**config.mk**
```make
export PLATFORM = asap7
export DESIGN_NAME = sprite_palette_engine
export DESIGN_NICKNAME = d
export VERILOG_FILES = /design/src/rtl/sprite_palette_pkg.sv /design/src/rtl/sprite_palette_engine_scale.sv /design/src/rtl/sprite_palette_engine.sv
export SDC_FILE = /design/constraint.sdc
export NUM_CORES = 1
export LEC_CHECK = 0
export BUFFER_PORTS_ARGS = -buffer_cell BUFx2_ASAP7_75t_R
export CAP_MARGIN = 20
export CELL_PAD_IN_SITES_DETAIL_PLACEMENT = 1
export CELL_PAD_IN_SITES_GLOBAL_PLACEMENT = 1
export CORE_MARGIN = 1
export CORE_UTILIZATION = 53
export CORNER = TC
export DETAILED_ROUTE_END_ITERATION = 8
export PLACE_DENSITY_LB_ADDON = 0.1
export SYNTH_ARGS = -nofsm -noshare
export SYNTH_HDL_FRONTEND = slang
export SYNTH_SLANG_ARGS = --single-unit
```
**constraint.sdc**
```tcl
# times in ps, capacitances in fF
create_clock -name Clk -period 860 [get_ports Clk]
set_input_delay 172 -clock Clk [delete_from_list [all_inputs] [get_ports Clk]]
set_output_delay 172 -clock Clk [all_outputs]
set_load 1 [all_outputs]
```
**src/rtl/sprite_palette_pkg.sv**
```systemverilog
// sprite_palette_pkg
//   Shared types and constants for the sprite palette engine:
//   - fade_cmd_e   : encodings of the fade_cmd input
//   - fade_state_e : brightness-fade FSM states
//   - DEFAULT_PAL  : 16-entry reset palette, 4 bits per channel {r,g,b}
package sprite_palette_pkg;

  typedef enum logic [1:0] {
    CMD_NONE     = 2'b00,
    CMD_FADE_OUT = 2'b01,
    CMD_FADE_IN  = 2'b10,
    CMD_RSVD     = 2'b11
  } fade_cmd_e;

  typedef enum logic [1:0] {
    IDLE     = 2'b00,
    FADE_OUT = 2'b01,
    FADE_IN  = 2'b10
  } fade_state_e;

  localparam int DEF_ENTRIES = 16;

  localparam logic [11:0] DEFAULT_PAL [DEF_ENTRIES] = '{
    12'h000, 12'h125, 12'h725, 12'h085, 12'hA53, 12'h555, 12'hCCC, 12'hFFE,
    12'hF04, 12'hFA0, 12'hFE2, 12'h0E3, 12'h2AF, 12'h879, 12'hF7A, 12'hFCA
  };

  // Entries beyond the table come up black.
  function automatic logic [11:0] default_rgb12(input int i);
    return (i < DEF_ENTRIES) ? DEFAULT_PAL[i[3:0]] : 12'h000;
  endfunction

endpackage

```
**src/rtl/sprite_palette_engine_scale.sv**
```systemverilog
// palette_channel_scale
//   Combinational brightness scaler for one colour channel.
//   y = (c*level + MAXL) >> CH_W, evaluated at 2*CH_W+1 bits so that
//   level=MAXL returns c unchanged and level=0 returns 0.
//   Ports: c (channel in), level (brightness), y (scaled channel).
module palette_channel_scale #(
  parameter int CH_W = 4
) (
  input  logic [CH_W-1:0] c,
  input  logic [CH_W-1:0] level,
  output logic [CH_W-1:0] y
);
  localparam int PW = 2*CH_W+1;
  localparam logic [PW-1:0] MAXL_W = PW'((1 << CH_W) - 1);

  logic [PW-1:0] prod;

  assign prod = PW'(c) * PW'(level) + MAXL_W;
  assign y    = CH_W'(prod >> CH_W);
endmodule

```
**src/rtl/sprite_palette_engine.sv**
```systemverilog
// sprite_palette_engine
//   Palette lookup with transparent-key detection and frame-paced
//   brightness fade.
//   Ports:
//     Clk, Reset_n                 clock, synchronous active-low reset
//     wr_en/wr_index/wr_rgb        palette write port ({r,g,b})
//     rd_valid/index               lookup request, result 2 cycles later
//     frame_start/fade_cmd         fade pacing and control
//     red/green/blue/out_valid/transparent   lookup result
//     fade_busy/level              fade status and current brightness
module sprite_palette_engine
  import sprite_palette_pkg::*;
#(
  parameter int IDX_W       = 4,
  parameter int CH_W        = 4,
  parameter int TRANSP_EN   = 1,
  parameter int TRANSP_IDX  = 0,
  parameter int FADE_FRAMES = 4
) (
  input  logic              Clk,
  input  logic              Reset_n,
  input  logic              wr_en,
  input  logic [IDX_W-1:0]  wr_index,
  input  logic [3*CH_W-1:0] wr_rgb,
  input  logic              rd_valid,
  input  logic [IDX_W-1:0]  index,
  input  logic              frame_start,
  input  logic [1:0]        fade_cmd,
  output logic [CH_W-1:0]   red,
  output logic [CH_W-1:0]   green,
  output logic [CH_W-1:0]   blue,
  output logic              out_valid,
  output logic              transparent,
  output logic              fade_busy,
  output logic [CH_W-1:0]   level
);
  localparam int DEPTH = 2**IDX_W;
  localparam int MAXL  = 2**CH_W - 1;
  localparam int REP   = (CH_W + 3) / 4;
  localparam int CNT_W = (FADE_FRAMES < 2) ? 1 : $clog2(FADE_FRAMES);
  localparam logic [CH_W-1:0]  LVL_MAX  = CH_W'(MAXL);
  localparam logic [CNT_W-1:0] CNT_LAST = CNT_W'(FADE_FRAMES - 1);
  localparam logic [IDX_W-1:0] KEY      = IDX_W'(TRANSP_IDX);

  // The default table is 4 bits/channel; wider channels replicate the
  // nibble (4'hC -> 8'hCC) so full scale stays full scale.
  function automatic logic [CH_W-1:0] widen(input logic [3:0] n);
    logic [4*REP-1:0] rep;
    rep = {REP{n}};
    return rep[4*REP-1 -: CH_W];
  endfunction

  function automatic logic [3*CH_W-1:0] default_entry(input int i);
    logic [11:0] e;
    e = default_rgb12(i);
    return {widen(e[11:8]), widen(e[7:4]), widen(e[3:0])};
  endfunction

  // ---------------- palette storage ----------------
  logic [3*CH_W-1:0] pal [DEPTH];

  always_ff @(posedge Clk) begin
    if (!Reset_n) begin
      for (int i = 0; i < DEPTH; i++) pal[i] <= default_entry(i);
    end else if (wr_en) begin
      pal[wr_index] <= wr_rgb;
    end
  end

  // ---------------- lookup pipeline ----------------
  // Stage 1 samples the array before this edge's write lands, so a
  // same-cycle write/read of one index returns the old entry.
  logic [2:1]              vld_pipe;
  logic [3*CH_W-1:0]       s1_rgb;
  logic [IDX_W-1:0]        s1_idx;
  logic [2:0][CH_W-1:0]    chan_in, chan_out;
  logic                    tkey;

  always_ff @(posedge Clk) begin
    if (!Reset_n) begin
      vld_pipe <= '0;
      s1_rgb   <= '0;
      s1_idx   <= '0;
    end else begin
      vld_pipe <= {vld_pipe[1], rd_valid};
      s1_rgb   <= pal[index];
      s1_idx   <= index;
    end
  end

  assign chan_in = s1_rgb;

  for (genvar g = 0; g < 3; g++) begin : g_scale
    palette_channel_scale #(.CH_W(CH_W)) u_scale (
      .c     (chan_in[g]),
      .level (level),
      .y     (chan_out[g])
    );
  end

  assign tkey = (TRANSP_EN != 0) && (s1_idx == KEY);

  always_ff @(posedge Clk) begin
    if (!Reset_n) begin
      transparent        <= 1'b0;
      {red, green, blue} <= '0;
    end else if (vld_pipe[1]) begin
      transparent        <= tkey;
      {red, green, blue} <= tkey ? '0 : chan_out;
    end else begin
      transparent        <= 1'b0;
      {red, green, blue} <= '0;
    end
  end

  assign out_valid = vld_pipe[2];

  // ---------------- fade FSM ----------------
  fade_state_e      state, state_nx;
  logic [CNT_W-1:0] cnt, cnt_nx;
  logic [CH_W-1:0]  level_nx;

  always_ff @(posedge Clk) begin
    if (!Reset_n) begin
      state <= IDLE;
      cnt   <= '0;
      level <= LVL_MAX;
    end else begin
      state <= state_nx;
      cnt   <= cnt_nx;
      level <= level_nx;
    end
  end

  // A frame_start arriving with the command in IDLE is not counted:
  // IDLE never advances the counter and entry clears it.
  always_comb begin
    state_nx = state;
    cnt_nx   = cnt;
    level_nx = level;
    case (state)
      IDLE: begin
        if (fade_cmd == CMD_FADE_OUT && level != '0) begin
          state_nx = FADE_OUT;
          cnt_nx   = '0;
        end else if (fade_cmd == CMD_FADE_IN && level != LVL_MAX) begin
          state_nx = FADE_IN;
          cnt_nx   = '0;
        end
      end
      FADE_OUT: begin
        if (frame_start) begin
          if (cnt == CNT_LAST) begin
            cnt_nx   = '0;
            level_nx = level - 1'b1;
            if (level == CH_W'(1)) state_nx = IDLE;
          end else begin
            cnt_nx = cnt + 1'b1;
          end
        end
      end
      FADE_IN: begin
        if (frame_start) begin
          if (cnt == CNT_LAST) begin
            cnt_nx   = '0;
            level_nx = level + 1'b1;
            if (level == LVL_MAX - 1'b1) state_nx = IDLE;
          end else begin
            cnt_nx = cnt + 1'b1;
          end
        end
      end
      default: state_nx = IDLE;
    endcase
  end

  assign fade_busy = (state != IDLE);

endmodule

```
======== Word-level counts from Yosys, hierarchy flattened ========
Memories as Yosys holds them, arrays and structs flattened. A register that Yosys moved wholly into a read port is not among the register bits.
Cells that the tools add are included.
cells by class
  $add $sub $neg .......................... 6
  multiply operators ...................... 3
  div/mod/pow operators ................... 0
  order comparisons ....................... 0
  equality and inequality tests ........... 16
  shifts and indexed selects .............. 0
  muxes and demuxes ....................... 26
  bitwise gates (word level) .............. 2
  reductions and logical operators ........ 16
operators by type and width
  cell                 count
  $add 8x4->8 const B  3
  $mul 4x4->8          3
  $mux 2               12
  $mux 4               5
  $mux 12              1
  $ne 2x2->1 const B   6
  $reduce_or 12->1     1
  $pmux 4 s2           1
  $reduce_and 7->1     1
  $eq 2x2->1 const B   3
  $pmux 2 s3           1
  $reduce_bool 2->1    3
  $mux 1               5
  $reduce_and 5->1     1
  $add 4x1->4 const B  1
  $eq 2x1->1 const B   2
  $eq 4x1->1 const B   1
  $eq 4x4->1 const B   1
  $logic_not 4->1      1
  $ne 4x4->1 const B   1
  $pmux 2 s2           1
  $reduce_bool 4->1    1
  $sub 4x1->4 const B  1
  $ne 3x3->1 const B   1
  10 further kinds     12
word-level totals
  register bits ........................... 27
  latch bits .............................. 0
  RAM bits ................................ 192
  bits in read-only memories .............. 0
  input bits .............................. 27
  output and inout port bits .............. 19
  logic and storage cells ................. 79
  memories kept ........................... 1
memory list
  memory  depth  width  read ports  clocked after Yosys merged registers in  write ports  RTL line                     source
  pal     16     12     1           1                                        16           sprite_palette_engine.sv:60  logic [3*CH_W-1:0] pal [DEPTH];

======== Depth between registers and ports, before layout ========
Gate-level depths: netlist of run 1.
  depth after elaboration ................. 5
  gate-level depth with buffers ........... 14
  mapped depth without buffers ............ 11

======== Hierarchy ========
From an unflattened synthesis of run 1, not the netlist that was laid out.
second synthesis, totals
  cells, all modules ...................... 1460
  area total of the unflattened synthesis .. 179.217 sq um
modules (own cells, without submodules)
  module                 times used  cells an instance  area each (sq um)  sequential area each (sq um)
  sprite_palette_engine  1           1277               158.310            67.360
  palette_channel_scale  3           61                 6.969              0.000

======== Least setup slack after synthesis of run 1 ========
Ideal clock, no wire load.
  kind .................................... register to register
  from .................................... reg level[2]
  to ...................................... reg blue[2]
  setup time .............................. 17.6 ps
  arrival time ............................ 496.3 ps
  data required time ...................... 842.4 ps
  setup slack ............................. 346.1 ps
  stages on the path, launching flop included .. 12
  buffers on the path ..................... 3
  clock period less this slack ............ 513.9 ps
  path through ............................ DFFHQNx1 > BUFx3 > BUFx2 > BUFx2 > OR2x2 > FAx1 > INVx1 > XNOR2x2 > XNOR2x2 > XOR2x2 > AND5x1 > OR3x1
between the ends
  longest elaborated chain between the ends .. 2
ends and longest elaborated chain
  item                    RTL line                           source
  start, declared         sprite_palette_engine.sv:35        output logic [CH_W-1:0] level
  start signal, assigned  sprite_palette_engine.sv:131       level <= level_nx;
  $mul 4x4->8             sprite_palette_engine_scale.sv:18  assign prod = PW'(c) * PW'(level) + MAXL_W;
  $add 8x4->8             sprite_palette_engine_scale.sv:18
  end signal, assigned    sprite_palette_engine.sv:109       {red, green, blue} <= tkey ? '0 : chan_out;
  end, declared           sprite_palette_engine.sv:31        output logic [CH_W-1:0] blue,
Every way passes these cells.
A chain may end at the register's enable or synchronous reset.

======== Worst setup path after layout of run 1 ========
  from .................................... reg level[2]
  to ...................................... reg green[2]
between the ends
  longest elaborated chain between the ends .. 2
ends and longest elaborated chain
  item                  RTL line                           source
  $mul 4x4->8           sprite_palette_engine_scale.sv:18
  $add 8x4->8           sprite_palette_engine_scale.sv:18
  end signal, assigned  sprite_palette_engine.sv:109
  end, declared         sprite_palette_engine.sv:30        output logic [CH_W-1:0] green,
Every way passes these cells.

==> results of run 1 <==
-- cell type report --
cell class	instances	area share
Tap cell	138	0.02072
Inverter	286	0.06449
Clock buffer	49	0.03566
Timing Repair Buffer	51	0.02057
Clock inverter	3	0.002628
Sequential cell	231	0.3468
Multi-Input combinational cell	990	0.5091
-- stage by stage --
| step | power (mW) | area (um^2) |
|---|---|---|
| 6_report | 0.7397 | 194.2 |
| 5_1_grt | 0.7592 | 194.2 |
| 4_1_cts | 0.7424 | 194.2 |
| 3_5_place_dp | 0.4831 | 186.8 |
| 3_3_place_gp | 0.4815 | 186.8 |
| 2_1_floorplan | 0.4675 | 188.2 |
-- layer usage --
layer | global-route usage | vias to the layer above | share of wire
M1 | - | 5305 | -
M2 | 0.2733 | 7755 | 0.40
M3 | 0.2548 | 569 | 0.51
M4 | 0.02176 | 71 | 0.074
M5 | 0.01584 | 0 | 0.019
M6 | 0 | 0 | 0
M7 | 0 | - | 0
-- state kept, by name, indices dropped and copies added (netlist names) --
signal       flops
pal            192
chan_in         12
blue             4
green            4
level            4
red              4
s1_idx           4
cnt              2
state            2
vld_pipe         2
transparent      1
-- worst min-delay path, stage by stage (launching register included) --
cell	delay (ps)
DFFHQNx1	52
INVx1	11
AND3x1	16
-- cells by family (layout without fill, tap and decap cells) --
| kind of cell | count (synthesis) | after routing | share of synthesized area |
|---|---|---|---|
| simple gates | 508 | 508 | 0.2410 |
| flops | 231 | 231 | 0.3580 |
| compound gates | 424 | 424 | 0.2353 |
| fa+ha+maj | 17 | 17 | 0.01418 |
| xor+xnor | 41 | 41 | 0.03495 |
| buf+inv | 411 | 389 | 0.1165 |
-- synth_stat cells, types with 3 or more instances --
cell | number | area (um^2)
OAI21x1 | 15 | 1.750
BUFx3 | 6 | 0.5249
NOR2x1 | 26 | 2.274
AND4x1 | 13 | 1.327
BUFx6f | 3 | 0.4374
AND2x2 | 64 | 5.599
AO22x1 | 7 | 0.9185
NAND2x1 | 103 | 9.010
BUFx2 | 116 | 8.456
FAx1 | 6 | 1.225
OR4x1 | 9 | 0.9185
INVx1 | 286 | 12.51
OR3x1 | 46 | 4.024
AOI21x1 | 10 | 1.166
AND3x1 | 215 | 18.81
XNOR2x2 | 29 | 4.651
AO221x1 | 6 | 0.8748
OR2x2 | 21 | 1.837
OA211x2 | 100 | 11.66
DFFHQNx1 | 231 | 67.36
AO21x1 | 141 | 12.33
OA21x2 | 131 | 13.37
MAJx2 | 11 | 1.443
NOR3x1 | 3 | 0.4811
AOI211x1 | 5 | 0.8748
XOR2x2 | 12 | 1.925
-- power by group through the flow --
stage / Sequential [mW] / Clock [mW] / Combinational (mW)
after detailed placement: 0.344 / 0 / 0.139
final: 0.334 / 0.267 / 0.139
after global routing: 0.334 / 0.280 / 0.145
after CTS: 0.334 / 0.269 / 0.139
after global placement: 0.344 / 0 / 0.137
after floorplan: 0.341 / 0 / 0.127
-- path summary, 6_finish.rpt --
check	to	cells after the start	startpoint
setup / recovery	green[2]	10	level[2]
hold / removal	transparent	2	vld_pipe[1]
setup reg to reg	green[2]	10	level[2]
hold reg to reg	transparent	2	vld_pipe[1]
==> metrics.txt, run 1 <==
Async SR Flop Fraction 0; hold_ws 66.16 ps; critical path, cell by cell INVx1 -> AO21x1 -> AND3x1 -> AOI21x1 -> XNOR2x2 -> FAx1 -> MAJx2 -> OA211x2 -> OR5x1 -> OAI21x1; number of global-route vias before repair 12610; DRC 0; Pre-antenna DRT Iters 4; most common cell after layout, fill and taps aside INVx1; Critical Path Source Type flop; row cnt 69; FF+latch area 67.36 um^2; Top delay family on crit path adder cells; CTS Buf Count 29; core area 350.1 um^2; grt total ovfl 0; final worst setup slack 262.6 ps; Final Util 0.5547; max cap viols 0; Post-synth top flop DFFHQNx1; DR vias/cell 7.838; maximum fanout along the worst path 24; Seq pwr share 0.452; initial core utilization 0.5374; FMAX 1674 MHz; Req. time, crit path 950 ps; Layout fillers 2620; DIE WIDTH 20.84 um; flop-to-flop setup slack 263 ps; M3 wire len 2173 um; # Post-CTS Setup Buffers 0; Clock transition at path regs 16 ps; largest net degree at the start of global routing 128; num ports 46; Clock Latency Late Sink 106 ps; P_sw 195.5 uW; Sw Ratio 0.2643; Worst Setup End Kind flop; Combinational Power Share 0.188; Setup TNS 0 ps; Worst slew margin 0.2825; WL/cell 2.446 um; RSZ-0062 raised after global routing false; slowest stage delay, CP 132 ps; leak pwr 183.6 nW; Buf/Inv on CP 1; CP Class reg -> reg; DP Cell Count 1696; dpl ws 265.0 ps; Yosys reg bits 231; Clk pwr share 0.361; final net count 1622; global placer's final weighted congestion 0.5638; Multi-input gate area 98.87 um^2; Syn-to-layout area delta 3.216%; n_diodes 0; H-Tree Depth 1; Slew Viols, Final 0; Netlist Area Pre-Place 188.2 um^2; Synth Instances 1632; power density over the cells 3809 mW/mm^2; syn_area_per_cell 0.1153 um^2; critical path data arrival time 687 ps; M2 WL 1703 um; CTS tree built; DR vias 13700; most frequent cells in the layout 285 x INVx1, 231 x DFFHQNx1, 215 x AND3x1; cts repair resizes 0; Min-Delay Path Class reg -> reg; dpl hpwl 2776 um; final setup fails 0; Slew @ Worst Pin 229.6 ps; clk sinks 231; clock buffer depth 3; overall routing resource usage 0.1174; Internal Pwr Total 543.9 uW; Post-Route WL 4275 um; Hold Vio Cnt, Final 0; slowest cell on the critical path DFFHQNx1; post-synthesis cell type count 37; Synth Net Count 1665; Routed M4 length 316 um; port bufs 45; full die area 434.3 um^2; Clock Tree Root BUFx4; Die Ht 20.84 um; Post-Layout Cell Count 1748; share of layout cells above drive strength 1 0.2975; Worst VDD drop 1.189 mV; Synth Warn # 1; Period minus WS final 597.4 ps; outcome completed; post-synthesis sequential area ratio 0.3580; first-pass GRT wire length 6611 um; Hold Buf Count CTS 0; final worst-path cycle share 0.6946; 1st-iter DRT viols 302; post-route antenna net violation count 0; Clock Skew 8.098 ps
(Power assumes the default switching activity.)
==> run 2, diff against run 1 <==
--- a/config.mk
+++ b/config.mk
@@ -10,7 +10,7 @@
 export CELL_PAD_IN_SITES_DETAIL_PLACEMENT = 1
 export CELL_PAD_IN_SITES_GLOBAL_PLACEMENT = 1
 export CORE_MARGIN = 1
-export CORE_UTILIZATION = 53
+export CORE_UTILIZATION = 49
 export CORNER = TC
 export DETAILED_ROUTE_END_ITERATION = 8
 export PLACE_DENSITY_LB_ADDON = 0.1
==> constraint.sdc (replaced) <==
# times in ps, capacitances in fF
create_clock -name Clk -period 580 [get_ports Clk]
set_input_delay 116 -clock Clk [delete_from_list [all_inputs] [get_ports Clk]]
set_output_delay 116 -clock Clk [all_outputs]
set_load 1 [all_outputs]
==> run 2 against run 1 <==
  * The flow now finishes with violations (slew limit)
  * Final cell count rose by 0.69%
  * Core utilization fell by 4.1 points
  * Non-clock buffer count rose by 6
  * Sequential power rose by 48%
  * Sequential cell count did not move
  * Critical path depth fell by 1
  * Sequential share of layout area fell by 0.17 points
  * Final area rose by 0.50%
  * Register-to-register slack got worse by 160 ps
  * Critical endpoint is now blue[2]
==> metrics.txt, run 2 (same netlist as run 1, synthesis figures left out) <==
slowest cell on the critical path FAx1; final worst setup slack 101.4 ps (-161.2 ps); Combinational Power Share 0.188 (about the same); Worst Setup End Kind flop; final worst-path cycle share 0.8252 (+0.1306); max reg flops 192 (unchanged); slowest stage delay, CP 96 ps (-35 ps); Hold Buf Count CTS 0 (unchanged); failing checks slew limit; dpl hpwl 2761 um (-0.56%); critical path, cell by cell BUFx6f -> OR2x2 -> FAx1 -> INVx1 -> XNOR2x2 -> XNOR2x2 -> XNOR2x2 -> OA211x2 -> OR3x1; Internal Pwr Total 815.9 uW (+50%); CP Class reg -> reg; grt total ovfl 0 (unchanged); n_diodes 0 (unchanged); Min-Delay Path Class in -> reg; power density over the cells 5660 mW/mm^2 (+49%); initial core utilization 0.4951 (-0.04231); Seq pwr share 0.448 (-0.004); final net count 1628 (+0.37%); CP dominant cell by count XNOR2x2; Clock Tree Root BUFx4; Final Util 0.5136 (-0.04110); Sw Ratio 0.2612 (-0.003098); Clock Latency Late Sink 104 ps (about the same); Worst slew margin -0.1409 (-0.4235); clk sinks 231 (unchanged); num ports 46 (unchanged); core area 380.0 um^2 (+8.5%); Reg with most FFs pal; Req. time, crit path 677 ps (-273 ps); most frequent cells in the layout 285 x INVx1, 231 x DFFHQNx1, 215 x AND3x1; Post-Route WL 4399 um (+2.9%); Clock transition at path regs 16 ps (about the same); maximum fanout along the worst path 40 (+67%); DRC 0 (unchanged); RSZ-0062 raised after global routing false; leak pwr 185.6 nW (+1.1%); Setup TNS 0 ps (unchanged); critical path data arrival time 576 ps (-111 ps); H-Tree Depth 1 (unchanged); clock buffer depth 3 (unchanged); share of layout cells above drive strength 1 0.3001 (+0.002608); first-pass GRT wire length 6727 um (+1.8%); CTS Buf Count 29 (unchanged); cts repair resizes 0 (unchanged); dpl ws 103.6 ps (-161.4 ps); Critical Path Source Type flop; DIE WIDTH 21.60 um (+3.6%); post-route antenna net violation count 0 (unchanged); DP Cell Count 1708 (+0.71%); Worst VDD drop 1.549 mV (+30%); Pre-antenna DRT Iters 4 (unchanged); Slew Viols, Final 66 (+66); Layout fillers 2657 (+1.4%); number of global-route vias before repair 12690 (+0.63%); Post-Layout Cell Count 1760 (+0.69%); Die Ht 21.60 um (+3.6%); global placer's final weighted congestion 0.5590 (-0.85%); Clk pwr share 0.365 (+0.004); # Post-CTS Setup Buffers 0 (unchanged); 1st-iter DRT viols 342 (+13%); full die area 466.3 um^2 (+7.4%); port bufs 45 (unchanged); outcome finished with violations; WL/cell 2.499 um (+2.2%); Period minus WS final 478.6 ps (-118.8 ps); overall power 1.105 mW (+49%); row cnt 72 (+4.3%); overall routing resource usage 0.1130 (-0.004410); largest net degree at the start of global routing 151 (+18%); CTS tree built; FMAX 2089 MHz (+25%); final setup fails 0 (unchanged); P_sw 288.6 uW (+48%); max cap viols 0 (unchanged); Clock Skew 9.670 ps (+1.572 ps); Syn-to-layout area delta 3.735%; DR vias 13590 (-0.81%); Hold Vio Cnt, Final 0 (unchanged); Slew @ Worst Pin 365.1 ps (+135.5 ps); DR vias/cell 7.721 (-1.5%); most common cell after layout, fill and taps aside INVx1
[run 2: changes by cell type in the layout (fill, tap and decap cells not counted), sizes merged]
cell / before / now
CKINVDC: 1 / 0
BUF: 100 / 107
[run 2: metal layers]
layer | global-route usage | part of all wire | wire [um] | vias to the layer above
M7 | 0 | 0 | 0 | -
M6 | 0 | 0 | 0 | 0
M5 | 0.01526 | 0.014 | 62 | 0
M4 | 0.01914 | 0.068 | 301 | 69
M3 | 0.2435 | 0.51 | 2244 | 528
M2 | 0.2675 | 0.41 | 1791 | 7675
M1 | - | - | - | 5317
[run 2: worst max-delay path, delay by kind of cell, from the launching register on]
family          cells  cell delay (ps)
xor+xnor            3              124
fa+ha+maj           1               96
buf+inv             2               87
simple gates        2               67
flops               1               57
compound gates      1               32
[run 2: power groups by stage]
| stage | Clock (mW) | Combinational, mW | Sequential, mW |
|---|---|---|---|
| after detailed placement | 0 | 0.207 | 0.510 |
| after CTS | 0.408 | 0.207 | 0.495 |
| after floorplan | 0 | 0.188 | 0.505 |
| after global routing | 0.423 | 0.217 | 0.494 |
| final | 0.403 | 0.207 | 0.495 |
| after global placement | 0 | 0.206 | 0.510 |
[run 2: cell type report]
class                           count  area (um^2)  area share
Multi-Input combinational cell    990        98.87      0.5065
Sequential cell                   231        67.36      0.3451
Inverter                          286        12.52     0.06417
Clock buffer                       50        7.217     0.03698
Timing Repair Buffer               57        4.870     0.02495
Tap cell                          144        4.199     0.02151
Clock inverter                      2       0.1458   0.0007470
[run 2: stage by stage]
stage / instance area, um^2 / hold WS, ps
after detailed placement: 187.8 / 64.54
after floorplan: 188.2 / 60.99
after global placement: 187.8 / 63.54
after CTS: 195.2 / 26.80
after global routing: 195.2 / 23.12
final: 195.2 / 31.46
[run 2: final timing paths]
| check | from | to | slack, ps | cells past startpoint |
|---|---|---|---|---|
| setup / recovery | level[2] | blue[2] | 101 | 9 |
| hold / removal | rd_valid | vld_pipe[1] | 31 | 2 |
| setup reg to reg | level[2] | blue[2] | 101 | 9 |
| hold reg to reg | vld_pipe[1] | transparent | 64 | 2 |
==> run 3, diff against run 2 <==
--- a/config.mk
+++ b/config.mk
@@ -5,12 +5,13 @@
 export SDC_FILE = /design/constraint.sdc
 export NUM_CORES = 1
 export LEC_CHECK = 0
+export ABC_AREA = 1
 export BUFFER_PORTS_ARGS = -buffer_cell BUFx2_ASAP7_75t_R
 export CAP_MARGIN = 20
 export CELL_PAD_IN_SITES_DETAIL_PLACEMENT = 1
 export CELL_PAD_IN_SITES_GLOBAL_PLACEMENT = 1
 export CORE_MARGIN = 1
-export CORE_UTILIZATION = 49
+export CORE_UTILIZATION = 50
 export CORNER = TC
 export DETAILED_ROUTE_END_ITERATION = 8
 export PLACE_DENSITY_LB_ADDON = 0.1
==> constraint.sdc (replaced) <==
# times in ps, capacitances in fF
create_clock -name Clk -period 500 [get_ports Clk]
set_input_delay 100 -clock Clk [delete_from_list [all_inputs] [get_ports Clk]]
set_output_delay 100 -clock Clk [all_outputs]
set_load 1 [all_outputs]
==> run 3 against run 2 <==
  * Sequential share of layout area increased by 2.7 points
  * Via count decreased by 11%
  * Area after synthesis decreased by 8.7%
  * Critical path depth up 3
  * The flow now finishes without violations
  * Critical path type unchanged
  * Clock power is 11% higher
  * Non-clock buffer count rose by 18
  * Count of clock-buffer cells in the layout shrank 2
  * First-iteration DRC count is 13% lower
  * Largest power group unchanged
  * Clock skew decreased by 0.86 ps
  * Die area down 9.6%
==> metrics.txt, run 3 <==
outcome completed; DR vias 12120 (-11%); post-synthesis simple-gate area fraction 0.1236 (-0.1174); reg-to-reg startpoint level[2]; Adder-Cell Fraction of Synth Area 0.007895 (-0.006285); 1st-iter DRT viols 296 (-13%); Critical Path Source Type flop; full die area 421.6 um^2 (-9.6%); FMAX 2199 MHz (+5.3%); core area 339.1 um^2 (-11%); synth cell count leaders 267 x AO21x1, 231 x DFFHQNx1, 191 x INVx1; largest net degree at the start of global routing 88 (-42%); n_diodes 0 (unchanged); Clock Latency Late Sink 106 ps (+2 ps); CTS tree built; RSZ-0062 raised after global routing false; WL/cell 2.700 um (+8.0%); power density over the cells 7258 mW/mm^2 (+28%); Period minus WS final 454.7 ps (-23.88 ps); clk sinks 231 (unchanged); CP Class reg -> reg; global placer's final weighted congestion 0.5685 (+1.7%); final net count 1384 (-15%); Hold Vio Cnt, Final 0 (unchanged); port bufs 45 (unchanged); Clock transition at path regs 16 ps (about the same); post-synthesis sequential area ratio 0.3922 (+0.03422); Worst Setup EP green[2]; Worst Setup End Kind flop; DIE WIDTH 20.53 um (-4.9%); most frequent cells in the layout 267 x AO21x1, 231 x DFFHQNx1, 190 x INVx1; Min-Delay Path Class in -> reg; post-synthesis cell type count 36 (-2.7%); number of global-route vias before repair 11360 (-10%); # Post-CTS Setup Buffers 0 (unchanged); final worst setup slack 45.28 ps (-56.12 ps); Hold Buf Count CTS 0 (unchanged); Yosys reg bits 231 (unchanged); CTS Buf Count 29 (unchanged); critical path data arrival time 546 ps (-29 ps); Multi-input gate area 87.82 um^2 (-11%); Netlist Area Pre-Place 171.7 um^2 (-8.7%); Worst slew margin 0.4472 (+0.5882); share of layout cells above drive strength 1 0.1764 (-0.1237); H-Tree Depth 1 (unchanged); Setup TNS 0 ps (unchanged); dpl hpwl 2788 um (+1.0%); R2R Path End green[2]; Slew Viols, Final 0 (-100%); grt total ovfl 0 (unchanged); Clock Tree Root BUFx4; final setup fails 0 (unchanged); CP Launch Point level[2]; Synth Instances 1342 (-18%); cts repair resizes 0 (unchanged); Post-synth top flop DFFHQNx1; DRC 0 (unchanged); Synth Warn # 1 (unchanged); Syn-to-layout area delta 5.484%; leading area contributor after synthesis DFFHQNx1; Clock Skew 8.810 ps (-0.8598 ps); xor/xnor share of the synthesized area 0.03201 (-0.002942); post-route antenna net violation count 0 (unchanged); Slew @ Worst Pin 176.9 ps (-188.2 ps); max cap viols 0 (unchanged); overall routing resource usage 0.1147 (+0.001658); syn_area_per_cell 0.1280 um^2 (+11%); row cnt 68 (-5.6%); num ports 46 (unchanged); Die Ht 20.53 um (-4.9%); Layout fillers 2336 (-12%); maximum fanout along the worst path 10 (-75%); Compound-Gate Fraction of Synth Area 0.3478 (+0.1125); R2R depth 12 (+3); leak pwr 153.4 nW (-17%); Worst VDD drop 2.105 mV (+36%); initial core utilization 0.5065 (+0.01137); Pre-antenna DRT Iters 4 (unchanged); Async SR Flop Fraction 0 (unchanged); DR vias/cell 8.036 (+4.1%); most common cell after layout, fill and taps aside AO21x1; Synth Net Count 1375 (-17%); flop-to-flop setup slack 45 ps (-56 ps); area share of the largest cell type after synthesis 0.3922 (+0.03422); FF+latch area 67.36 um^2 (unchanged); final worst-path cycle share 0.9094 (+0.08427); Reg with most FFs pal; first-pass GRT wire length 6195 um (-7.9%); largest cells by area after synthesis DFFHQNx1 39%, AO21x1 14%, AOI22x1 8.2%, AO32x1 6.5%, INVx1 4.9%; Req. time, crit path 592 ps (-86 ps); largest family of logic cells by synthesized area compound AO/OA/AOI/OAI gates; clock buffer depth 3 (unchanged); dpl ws 37.80 ps (-65.80 ps); most common cell in the synthesized netlist AO21x1; Post-Route WL 4071 um (-7.5%); max reg flops 192 (unchanged)
[run 3: kinds of logic (layout without fill, tap and decap cells)]
kind of cell / after synthesis / in the layout
flip-flops: 231 / 231
AND/OR/NAND/NOR: 223 / 223
adder cells (fa/ha/maj): 7 / 7
AO/OA/AOI/OAI: 553 / 553
XOR/XNOR: 34 / 34
buffers and inverters: 294 / 324
[run 3: where the power goes]
group	switching (mW)	leakage [nW]	internal [mW]
combinational	0.179	94.3	0.111
sequential	0.0105	50.1	0.567
clock	0.203	8.96	0.244
total	0.392	153	0.923
[run 3: area by class of cell]
type | instances | area share
Clock inverter | 4 | 0.001851
Tap cell | 136 | 0.02189
Timing Repair Buffer | 75 | 0.03453
Inverter | 197 | 0.04829
Sequential cell | 231 | 0.3718
Multi-Input combinational cell | 817 | 0.4847
Clock buffer | 48 | 0.03686
[run 3: worst max-delay path: stages (launching register included)]
cell      delay [ps]
DFFHQNx1          94
OR2x2             48
FAx1              88
XNOR2x2           43
INVx1             17
NOR2x1            24
INVx3             18
AOI21x1           20
NOR2x2            20
NAND2x1           21
OAI21x1           15
AND2x4            23
NOR2x2             9
[run 3: stage by stage]
step,hold slack [ps],utilization,area (um^2),power [mW],std cells
2_1_floorplan,50.42,-,171.7,0.8500,1342
3_3_place_gp,51.19,0.5136,174.1,0.8827,1456
3_5_place_dp,52.14,0.5136,174.1,0.8863,1456
4_1_cts,10.96,0.5343,181.2,1.319,1508
5_1_grt,5.979,0.5343,181.2,1.351,1508
6_report,15.01,0.5343,181.2,1.315,1508
[run 3: worst min-delay path by stage]
stage	start	to	slack [ps]	cells after the start
final	rd_valid	vld_pipe[1]	15	2
after global routing	rd_valid	vld_pipe[1]	6	2
after CTS	rd_valid	vld_pipe[1]	11	2
after detailed placement	pal[12][1]	pal[12][1]	52	1
after global placement	pal[4][1]	pal[4][1]	51	1
after floorplan	pal[8][10]	pal[8][10]	50	1
[run 3: metal layers]
layer | routed length (um) | GRT usage
M2 | 1530 | 0.2588
M3 | 2165 | 0.2575
M4 | 310 | 0.01976
M5 | 64 | 0.01452
M6 | 0 | 0
M7 | 0 | 0
